## config.mk

```make
export PLATFORM = asap7
export DESIGN_NAME = inv_gj_sequencer
export DESIGN_NICKNAME = d
export VERILOG_FILES = /design/src/rtl/inv_pkg.sv /design/src/rtl/inv_gj_sequencer.sv
export SDC_FILE = /design/constraint.sdc
export NUM_CORES = 1
export LEC_CHECK = 0
export BUFFER_PORTS_ARGS = -buffer_cell BUFx2_ASAP7_75t_R
export CAP_MARGIN = 0
export CORE_MARGIN = 1.5
export CORE_UTILIZATION = 50
export CORNER = TC
export CTS_CLUSTER_SIZE = 20
export DETAILED_ROUTE_END_ITERATION = 10
export PLACE_DENSITY = 0.76
export SYNTH_ARGS = -nofsm -noshare
export SYNTH_HDL_FRONTEND = slang
export SYNTH_SLANG_ARGS = --single-unit
```

## constraint.sdc

```tcl
# times in ps, capacitances in fF
create_clock -name clk_i -period 250 [get_ports clk_i]
set_input_delay 37.5 -clock clk_i [delete_from_list [all_inputs] [get_ports clk_i]]
set_output_delay 37.5 -clock clk_i [all_outputs]
set_load 0.5 [all_outputs]
```

## src/rtl/inv_pkg.sv

```systemverilog
// Shared definitions for the Gauss-Jordan inversion sequencer.
package inv_pkg;

    // Default matrix order and matching index width
    localparam int unsigned DefN    = 3;
    localparam int unsigned DefIdxW = 2;

    // Micro-op codes driven to the datapath
    localparam logic [1:0] OP_CHK  = 2'b00;
    localparam logic [1:0] OP_SWAP = 2'b01;
    localparam logic [1:0] OP_NORM = 2'b10;
    localparam logic [1:0] OP_ELIM = 2'b11;

    // Control FSM states
    typedef enum logic [1:0] {
        StIdle  = 2'b00,
        StIssue = 2'b01,
        StWait  = 2'b10,
        StDone  = 2'b11
    } state_e;

    // Phase of the current micro-op; encoded as its op code so it drives op_code directly
    typedef enum logic [1:0] {
        PhChk  = OP_CHK,
        PhSwap = OP_SWAP,
        PhNorm = OP_NORM,
        PhElim = OP_ELIM
    } phase_e;

endpackage

```

## src/rtl/inv_gj_sequencer.sv

```systemverilog
// Gauss-Jordan control sequencer: walks pivots p and rows r, issuing CHK/SWAP/NORM/ELIM
// micro-ops to the datapath over a valid/ready + done handshake.
module inv_gj_sequencer
    import inv_pkg::*;
#(
    parameter int unsigned N     = DefN,
    parameter int unsigned IDX_W = DefIdxW
) (
    input  logic             clk_i,
    input  logic             rst_ni,
    input  logic             start_i,
    input  logic             abort_i,
    output logic             busy_o,
    output logic             done_o,
    output logic             singular_o,
    output logic             op_valid_o,
    input  logic             op_ready_i,
    output logic [1:0]       op_code_o,
    output logic [IDX_W-1:0] op_row_o,
    output logic [IDX_W-1:0] op_piv_o,
    input  logic             op_done_i,
    input  logic             op_zero_i
);

    localparam logic [IDX_W-1:0] LastIdx = IDX_W'(N - 1);
    localparam logic [IDX_W:0]   OneExt  = {{IDX_W{1'b0}}, 1'b1};

    state_e           state_q, state_d;
    phase_e           phase_q, phase_d;
    logic [IDX_W-1:0] p_q, p_d;
    logic [IDX_W-1:0] r_q, r_d;
    logic             busy_q, busy_d;
    logic             done_q, done_d;
    logic             sing_q, sing_d;
    logic             valid_q, valid_d;
    logic [IDX_W:0]   elim_nxt;
    logic             end_seq;

    // Next-state: sequence walk over (phase, p, r) plus handshake control
    always_comb begin
        state_d  = state_q;
        phase_d  = phase_q;
        p_d      = p_q;
        r_d      = r_q;
        busy_d   = busy_q;
        done_d   = 1'b0;
        sing_d   = sing_q;
        valid_d  = valid_q;
        end_seq  = 1'b0;
        // Next elimination row, stepping over the pivot row; one bit wider to see overflow
        elim_nxt = {1'b0, r_q} + OneExt;
        if (elim_nxt == {1'b0, p_q}) begin
            elim_nxt = elim_nxt + OneExt;
        end

        unique case (state_q)
            StIdle: begin
                if (start_i) begin
                    sing_d  = 1'b0;
                    p_d     = '0;
                    r_d     = '0;
                    phase_d = PhChk;
                    busy_d  = 1'b1;
                    valid_d = 1'b1;
                    state_d = StIssue;
                end
            end
            StIssue: begin
                if (op_ready_i) begin
                    valid_d = 1'b0;
                    state_d = StWait;
                end
            end
            StWait: begin
                if (op_done_i) begin
                    state_d = StIssue;
                    valid_d = 1'b1;
                    unique case (phase_q)
                        PhChk: begin
                            if (!op_zero_i) begin
                                // Non-zero on the diagonal normalises; found below needs a swap
                                phase_d = (r_q == p_q) ? PhNorm : PhSwap;
                            end else if (r_q == LastIdx) begin
                                sing_d  = 1'b1;
                                end_seq = 1'b1;
                            end else begin
                                r_d = r_q + IDX_W'(1);
                            end
                        end
                        PhSwap: begin
                            phase_d = PhNorm;
                            r_d     = p_q;
                        end
                        PhNorm: begin
                            phase_d = PhElim;
                            r_d     = (p_q == '0) ? IDX_W'(1) : '0;
                        end
                        PhElim: begin
                            if (elim_nxt <= {1'b0, LastIdx}) begin
                                r_d = elim_nxt[IDX_W-1:0];
                            end else if (p_q != LastIdx) begin
                                phase_d = PhChk;
                                p_d     = p_q + IDX_W'(1);
                                r_d     = p_q + IDX_W'(1);
                            end else begin
                                end_seq = 1'b1;
                            end
                        end
                        default: ;
                    endcase
                end
            end
            StDone: begin
                state_d = StIdle;
            end
            default: ;
        endcase

        if (end_seq) begin
            state_d = StDone;
            valid_d = 1'b0;
            busy_d  = 1'b0;
            done_d  = 1'b1;
        end

        // Abort wins over any progress; singular keeps its value
        if (abort_i) begin
            state_d = StIdle;
            valid_d = 1'b0;
            busy_d  = 1'b0;
            done_d  = 1'b0;
            sing_d  = sing_q;
        end
    end

    // State and registered outputs
    always_ff @(posedge clk_i or negedge rst_ni) begin
        if (!rst_ni) begin
            state_q <= StIdle;
            phase_q <= PhChk;
            p_q     <= '0;
            r_q     <= '0;
            busy_q  <= 1'b0;
            done_q  <= 1'b0;
            sing_q  <= 1'b0;
            valid_q <= 1'b0;
        end else begin
            state_q <= state_d;
            phase_q <= phase_d;
            p_q     <= p_d;
            r_q     <= r_d;
            busy_q  <= busy_d;
            done_q  <= done_d;
            sing_q  <= sing_d;
            valid_q <= valid_d;
        end
    end

    assign busy_o     = busy_q;
    assign done_o     = done_q;
    assign singular_o = sing_q;
    assign op_valid_o = valid_q;
    assign op_code_o  = phase_q;
    assign op_row_o   = r_q;
    assign op_piv_o   = p_q;

endmodule
```

After elaboration in Yosys (flattened, before gate mapping). Cells that the tools add are included.

Bits in registers: 12. Latch bits: 0. Bits in writable memories: 0. Memory bits (read-only): 0. Bits of input ports: 7. Output and inout bits: 10. Word-level logic and storage cells: 106. Memories kept: 0.

Add/sub/neg operators: 4. Multiply operators: 0. Div/mod/pow operators: 0. Order comparisons: 1. Equality and inequality tests: 27. Shifts and indexed selects: 0. Muxes and demuxes: 51. Bitwise operators: 1. Reductions and logical operators: 14.

Operators with widths (number): $mux 2 (19); $pmux 2 s4 (3); $mux 1 (22); $reduce_and 6->1 (3); $ne 2x2->1 const B (8); $ne 4x4->1 const B (4); $ne 3x3->1 const B (5); $pmux 2 s2 (3); $eq 2x2->1 const B (5); $reduce_and 7->1 (1); $logic_not 2->1 (3); $reduce_bool 3->1 (2); $reduce_bool 5->1 (1); $add 2x1->2 const B (2); $eq 2x1->1 const B (2); $pmux 1 s2 (2); $reduce_and 4->1 (1); $add 2x1->3 const B (1); $add 3x1->3 const B (1); $eq 3x2->1 (1); $le 3x2->1 const B (1); $mux 3 (1); $pmux 1 s3 (1); $reduce_and 3->1 (1); other kinds (5) (5).

Logic depth before layout (Yosys ltp). Gate-level depths: netlist (run 1).

Word-level depth: 10. Depth in mapped cells: 7. Mapped depth without buffers: 6.

Worst setup path after synthesis (run 1). Ideal clock, no wire load.

Path type: reg2reg. Start point: reg state_q[0]. End point: reg state_q[1]. Setup time: 19.5 ps. Arrival time: 251.0 ps. Required time: 230.5 ps. Setup slack: -20.6 ps. Cell stages (with the launch flop): 7. Path buffers: 0. Clock period less this slack: 270.6 ps. Cells stage by stage: DFFASRHQNx1 > INVx1 > AO211x2 > NAND2x1 > OR4x1 > OA211x2 > NOR2x2.

Longest elaborated chain between the ends: 4. Elaborated cells between the ends (all ways): 12. Classes of those cells: eq/ne (6); mux (4); reduce/logical (2).

Ends and longest elaborated chain: from (decl) (line inv_gj_sequencer.sv:28) `state_e state_q, state_d;`; from (signal assigned) (line inv_gj_sequencer.sv:139) `state_q <= StIdle;`; from (signal assigned) (line inv_gj_sequencer.sv:148) `state_q <= state_d;`; $eq 2x2->1, or another cell as far along (line inv_gj_sequencer.sv:56) `unique case (state_q)`; $mux 1 / $pmux 2 s4 (equally long branches) (line inv_gj_sequencer.sv:56); $ne 4x4->1 (no line) / $mux 2 (equally long branches); $reduce_and 3->1 (no line) / $mux 2 (equally long branches).

Parallel ways exist; a longest one is shown, timed or not. A chain may end at the register's enable or synchronous reset.

Worst setup path after layout (run 1).
Start point: reg phase_q[1] (netlist: op_code_o[1]). End point: reg state_q[1].

Longest elaborated chain between the ends: 6. Elaborated cells between the ends (all ways): 11. Classes of those cells: eq/ne (4); mux (5); reduce/logical (2).

Ends and longest elaborated chain: from (decl) (line inv_gj_sequencer.sv:29) `phase_e phase_q, phase_d;`; from (signal assigned) (line inv_gj_sequencer.sv:140) `phase_q <= PhChk;`; from (signal assigned) (line inv_gj_sequencer.sv:149) `phase_q <= phase_d;`; $eq 2x2->1 / $logic_not 2->1 (equally long branches) (line inv_gj_sequencer.sv:78) `unique case (phase_q)`; $pmux 1 s2 (*) (line inv_gj_sequencer.sv:78); $mux 1 (*) (line inv_gj_sequencer.sv:75) `if (op_done_i) begin`; $mux 1 (*) (line inv_gj_sequencer.sv:56); $ne 4x4->1 (no line) / $mux 2 (equally long branches); $reduce_and 3->1 (no line) / $mux 2 (equally long branches).

Mark *: on every way between the ends. The rest lies on a longest branch, timed or not.

==> results of run 1 <==
## final cells by class
cell class | count | share of cell area (%)
inverters | 17 | 4.75
repair buffers | 40 | 18.6
flip-flops and latches | 12 | 25.6
tie cells | 12 | 2.95
clock buffers | 4 | 2.21
multi-input cells | 67 | 40.0
well taps | 36 | 5.90
## metal layers
layer	up-vias	routed length, um	track usage, %
M1	430	-	-
M2	606	103	10.7
M3	64	150	11.0
M4	20	23	2.15
M5	0	10	1.25
M6	0	0	0
M7	-	0	0
## registers in the layout, summed over array words and instances (netlist names)
register and cells:
singular_o 1, op_piv_o 2, op_row_o 2, busy_o 1
state_q 2, op_code_o 2, op_valid_o 1, done_o 1
## kinds of logic after synthesis
logic type / after synthesis / share of synthesized area (%)
AOI/OAI and AO/OA: 28 / 23.7
xor gates and xnor gates: 3 / 3.68
buffers and inverters: 23 / 11.8
DFF: 12 / 34.8
other: 1 / 0.334
and+or+nand+nor: 36 / 25.6
## cell usage in the layout (no fill, tap or decap), types with 2 or more instances in the layout
cell / netlist / final
BUFx3: 1 / 22
BUFx2: 1 / 20
DFFASRHQNx1: 12 / 12
TIEHIx1: 1 / 12
INVx1: 14 / 11
AO21x1: 11 / 10
NOR2x1: 7 / 7
NAND2x1: 7 / 7
AND3x1: 6 / 6
INVx2: 2 / 5
AOI21x1: 5 / 5
AND2x4: 1 / 4
OR3x1: 4 / 4
OA21x2: 4 / 4
AND4x1: 3 / 3
AO22x1: 3 / 3
AND2x2: 5 / 2
AO221x1: 2 / 2
XNOR2x2: 2 / 2
## critical path, stage by stage (launching register included)
cell and delay, ps:
DFFASRHQNx1 75, AND2x4 26, AND4x1 35, NOR2x1 15
OR4x1 36, OA211x2 41, NOR2x2 11
## power by group through the flow
| stage | Combinational, uW | Sequential, uW | Clock [uW] |
|---|---|---|---|
| after detailed placement | 123 | 60.3 | 0 |
| after global placement | 122 | 60.1 | 0 |
| final | 133 | 59.1 | 44.7 |
| after floorplan | 99.9 | 55.5 | 0 |
| after global routing | 138 | 59.6 | 46.7 |
| after CTS | 125 | 59.2 | 44.6 |
## how the worst max path moves through the flow
stage	start	endpoint	slack [ps]	cells after the start
floorplan	state_q[0]	state_q[1]	-14	6
global placement	op_row_o[1]	state_q[1]	-8	6
detailed placement	op_row_o[1]	state_q[1]	-10	6
CTS	op_row_o[1]	state_q[1]	-7	6
global route	op_code_o[1]	state_q[1]	-13	6
finish	op_code_o[1]	state_q[1]	-7	6
## per-stage QoR
stage	setup slack [ps]	TNS, ps	hold slack, ps	cell area (um2)	power, uW
3_3_place_gp	-7.75	-8.85	42.6	16.7	182
3_5_place_dp	-9.88	-15.1	42.9	16.7	183
6_report	-6.94	-6.94	8.19	17.8	236
2_1_floorplan	-14.2	-14.2	16.3	13.6	155
4_1_cts	-6.56	-6.56	9.03	17.3	228
5_1_grt	-13.5	-15.0	8.55	17.8	244
## timing repair
| action | in CTS | in global routing |
|---|---|---|
| pin swaps | 3 | 2 |
| gates resized for setup | 0 | 6 |
| hold buffers | 1 | 0 |
| hold endpoints to repair | 12 | 0 |
| setup buffers | 2 | 4 |
| gates cloned | 0 | 0 |
| endpoints found under the setup margin | 4 | 7 |
==> flow_summary_export.csv, run 1 <==
group,metric,value,unit
run_status,status,"finished, violations left",
run_status,violations,"setup timing",
clock_network,numClockSinks,12,
placement,gp_congestion,0.513,
logic_synthesis,yosys.area.top_type_share,34.8,%
routing,drc,0,
worst_setup_path,r2r_cells,6,
min_path,hold_path_class,"in -> async",
timing,setup_violations,1,
worst_setup_path,required,275,ps
global_routing,grt_usage,5.19,%
logic_synthesis,synth.area.top_cells,"DFFASRHQNx1 35%, AO21x1 7.4%, INVx1 4.7%",
layout,utilization,72.2,%
worst_setup_path,crit_path_start_kind,"register",
clock_network,clkLatencyLatePin,42,ps
timing,max_freq,3890,MHz
global_routing,grt_max_degree,13,
clock_network,cts_tree,"done",
die,start_util,53.0,%
timing,grt_setup_unrepaired,"true",
timing,tightest_slew,52.4,ps
layout,area_growth,36.1,%
power_and_ir_drop,peakVddDrop,5130,uV
die,io_pins,17,
power_and_ir_drop,p_seq_share,25.0,%
routing,wirelength,287,um
clock_network,cts_made_buffers,3,
layout,multiInputGateArea,7.13,um2
logic_synthesis,ys_seq_area_share,34.8,%
routing,via_per_inst,5.96,
timing,slew_headroom,83.6,%
routing,drt-initial-drc-count,35,
die,placementRows,18,
timing,finalHoldViolCount,0,
routing,avgRoutedWirePerCell,1.53,um
logic_synthesis,synthDistinctLibCells,28,
timing,fin_crit_sh,103,%
die,die_w,8.11,um
layout,nets,160,
worst_setup_path,worst-setup-path-type,"reg -> reg",
clock_network,root_buffer,"BUFx2",
timing,drv_slew,0,
global_routing,grt_overflow,0,
power_and_ir_drop,pwr-share-clk,18.9,%
logic_synthesis,syn_area_per_cell,0.127,um2
layout,regArea,4.55,um2
logic_synthesis,yosysWarnings,1,
timing,finClkSkew,3.28,ps
worst_setup_path,worst_r2r_startpoint,"op_code_o[1]",
logic_synthesis,synthMostInstantiatedCell,"INVx1",
timing,timing.final.ws_setup,-6.94,ps
worst_setup_path,path_max_fanout,4,
layout,drive_above_1_share,44.1,%
power_and_ir_drop,swShare,37.0,%
clock_network,htree_levels,1,
layout,n_antenna_cell,0,
logic_synthesis,async_flop_share,100,%
logic_synthesis,yosys_register_bits,12,
clock_network,cts_max_path_buffers,2,
worst_setup_path,timing.rr.end,"state_q[1]",
power_and_ir_drop,p_int,149,uW
die,coreArea,24.7,um2
die,die-height,8.11,um
routing,dr.pass1.iters,4,
power_and_ir_drop,comb_power_share,56.1,%
run,maxCapViolations,0,
routing,via_count,1120,
global_routing,grt_pass1_wl,453,um
power_and_ir_drop,switching_power,87.4,uW
die,die_area,65.8,um2
clock_network,cts.reportedPaths.clkPinSlew,22,ps
worst_setup_path,arrival,282,ps
global_routing,grt_pass1_vias,1058,
worst_setup_path,reg2reg_slack,-7,ps
logic_synthesis,synth_top_flop_cell,"DFFASRHQNx1",
logic_synthesis,synth_commonest_cells,"14 x INVx1, 12 x DFFASRHQNx1, 11 x AO21x1, 7 x NAND2x1, 7 x NOR2x1",
placement,io_buffers,16,
logic_synthesis,synthCells,103,
power_and_ir_drop,leakagePower,0.0143,uW
placement,hpwlAfterDp,225,um
routing,ant_nets,0,
placement,place_inst,178,
logic_synthesis,yosysTopAreaCell,"DFFASRHQNx1",
worst_setup_path,crit_path_end_kind,"register",
layout,n_fill_cell,124,
logic_synthesis,synth_area,13.1,um2
power_and_ir_drop,pwr_density_cell,13300,nW/um2
layout,final_cells,188,
timing,fin_crit,257,ps
(Power assumes the default switching activity.)
==> inputs of run 2 (changes only) <==
- TNS_END_PERCENT: not set -> 10
==> run 2 against run 1 <==
The flow still finishes with violations (setup timing). Count of clock-buffer cells in the layout is the same. Setup slack got worse by 1.3 ps. Core utilization decreased by 1.8 points. Via count decreased by 3.2%. Hold slack worse by 0.17 ps. Flip-flop and latch count unchanged. Total power is 2.5% lower. Sequential power about the same. Non-clock buffer count shrank 4. Combinational power fell by 5%. Clock power about the same. Highest routed layer unchanged.
==> flow_summary_export.csv, run 2 (synthesis results as in run 1) <==
group,metric,value,unit
run_status,status,"finished, violations left",
run_status,violations,"setup timing",
worst_setup_path,required,278,ps
routing,via_count,1084,
routing,drc,0,
power_and_ir_drop,p_seq_share,25.7,%
die,io_pins,17,
die,coreArea,24.7,um2
run,maxCapViolations,0,
die,start_util,53.0,%
power_and_ir_drop,p_int,145,uW
clock_network,cts_tree,"done",
worst_setup_path,crit_path_end_kind,"register",
die,placementRows,18,
layout,final_cells,184,
global_routing,grt_usage,5.19,%
clock_network,htree_levels,1,
clock_network,cts_max_path_buffers,2,
worst_setup_path,arrival,286,ps
timing,fin_crit,258,ps
power_and_ir_drop,pwr-share-clk,19.5,%
power_and_ir_drop,power,230,uW
layout,drive_above_1_share,42.6,%
global_routing,grt_pass1_wl,454,um
timing,max_freq,3870,MHz
layout,mostFrequentLayoutCell,"BUFx2",
worst_setup_path,path_max_fanout,4,
worst_setup_path,worst-setup-path-type,"reg -> reg",
clock_network,clkLatencyLatePin,42,ps
timing,fin_crit_sh,103,%
routing,dr.pass1.iters,4,
power_and_ir_drop,swShare,37.2,%
timing,slew_headroom,83.4,%
global_routing,grt_max_degree,13,
routing,wirelength,272,um
placement,place_inst,178,
clock_network,numClockSinks,12,
routing,avgRoutedWirePerCell,1.48,um
layout,utilization,70.4,%
clock_network,cts.reportedPaths.clkPinSlew,24,ps
worst_setup_path,crit_chain,"INVx2 -> AO211x2 -> NAND2x1 -> OR4x1 -> OA211x2 -> NOR2x2",
power_and_ir_drop,comb_power_share,54.8,%
worst_setup_path,slowest_stage,"DFFASRHQNx1",
timing,finalHoldViolCount,0,
layout,area_growth,32.8,%
global_routing,grt_overflow,0,
layout,multiInputGateArea,7.07,um2
worst_setup_path,worst-path-buf-inv,1,
timing,setup_violations,1,
worst_setup_path,r2r_cells,6,
die,die_area,65.8,um2
timing,fin_tns_setup,-8.25,ps
worst_setup_path,path_delay_family,"flip-flops",
timing,tightest_slew,53.0,ps
timing,timing.final.ws_setup,-8.25,ps
die,die-height,8.11,um
layout,regArea,4.55,um2
layout,final_cell_mix,"20 x BUFx2, 18 x BUFx3, 12 x DFFASRHQNx1, 12 x TIEHIx1, 11 x INVx1",
worst_setup_path,worst_r2r_startpoint,"state_q[1]",
layout,n_antenna_cell,0,
clock_network,root_buffer,"BUFx2",
placement,hpwlAfterDp,225,um
layout,fin_area,17.4,um2
timing,grt_setup_unrepaired,"true",
placement,gp_congestion,0.513,
worst_setup_path,timing.rr.end,"state_q[1]",
layout,nets,156,
worst_setup_path,max_stage_delay,79,ps
worst_setup_path,crit_path_start_kind,"register",
power_and_ir_drop,peakVddDrop,4940,uV
die,die_w,8.11,um
timing,finClkSkew,3.36,ps
worst_setup_path,reg2reg_slack,-8,ps
global_routing,grt_pass1_vias,1057,
routing,drt-initial-drc-count,30,
power_and_ir_drop,switching_power,85.7,uW
routing,ant_nets,0,
timing,drv_slew,0,
placement,placed_area,16.7,um2
min_path,hold_path_class,"in -> async",
clock_network,cts_made_buffers,3,
placement,io_buffers,16,
power_and_ir_drop,leakagePower,0.0134,uW
power_and_ir_drop,pwr_density_cell,13300,nW/um2
routing,via_per_inst,5.89,
layout,n_fill_cell,132,
run 2: area by class of cell:
type / count / area share [%]
Tie cell: 12 / 3.02
Tap cell: 36 / 6.05
Timing Repair Buffer: 36 / 16.9
Inverter: 17 / 4.87
Sequential cell: 12 / 26.2
Multi-Input combinational cell: 67 / 40.7
Clock buffer: 4 / 2.27
run 2: stage by stage:
step                      worst slack [ps]  hold slack (ps)
final                                -8.25             8.02
after CTS                            -6.56             9.03
after detailed placement             -9.88             42.9
after global placement               -7.75             42.6
after global routing                 -12.4             8.55
after floorplan                      -14.2             16.3
run 2: power groups by stage:
stage          combinational (uW)  sequential (uW)  clock (uW)
3_5_place_dp                  123             60.3           0
4_1_cts                       125             59.2        44.6
3_3_place_gp                  122             60.1           0
5_1_grt                       132             59.7        46.7
6_report                      126             59.2        45.0
2_1_floorplan                99.9             55.5           0
run 2: worst max-delay path by stage:
stage,slack (ps),start,depth (start not counted),end
after global routing,-12,op_row_o[1],6,state_q[1]
after detailed placement,-10,op_row_o[1],6,state_q[1]
after floorplan,-14,state_q[0],6,state_q[1]
after global placement,-8,op_row_o[1],6,state_q[1]
after CTS,-7,op_row_o[1],6,state_q[1]
final,-8,state_q[1],6,state_q[1]
run 2: per-layer routing:
layer / GRT usage (%) / wire [um]
M4: 2.21 / 23
M3: 10.9 / 140
M5: 1.13 / 9
M6: 0 / 0
M7: 0 / 0
M2: 10.9 / 99
run 2: repair_timing:
action                                  in CTS  in global routing
pin swaps                                    3                  1
hold buffers                                 1                  0
endpoints found under the setup margin       4                  6
resized for setup                            1                  3
hold endpoints to repair                    12                  0
setup buffers                                1                  0
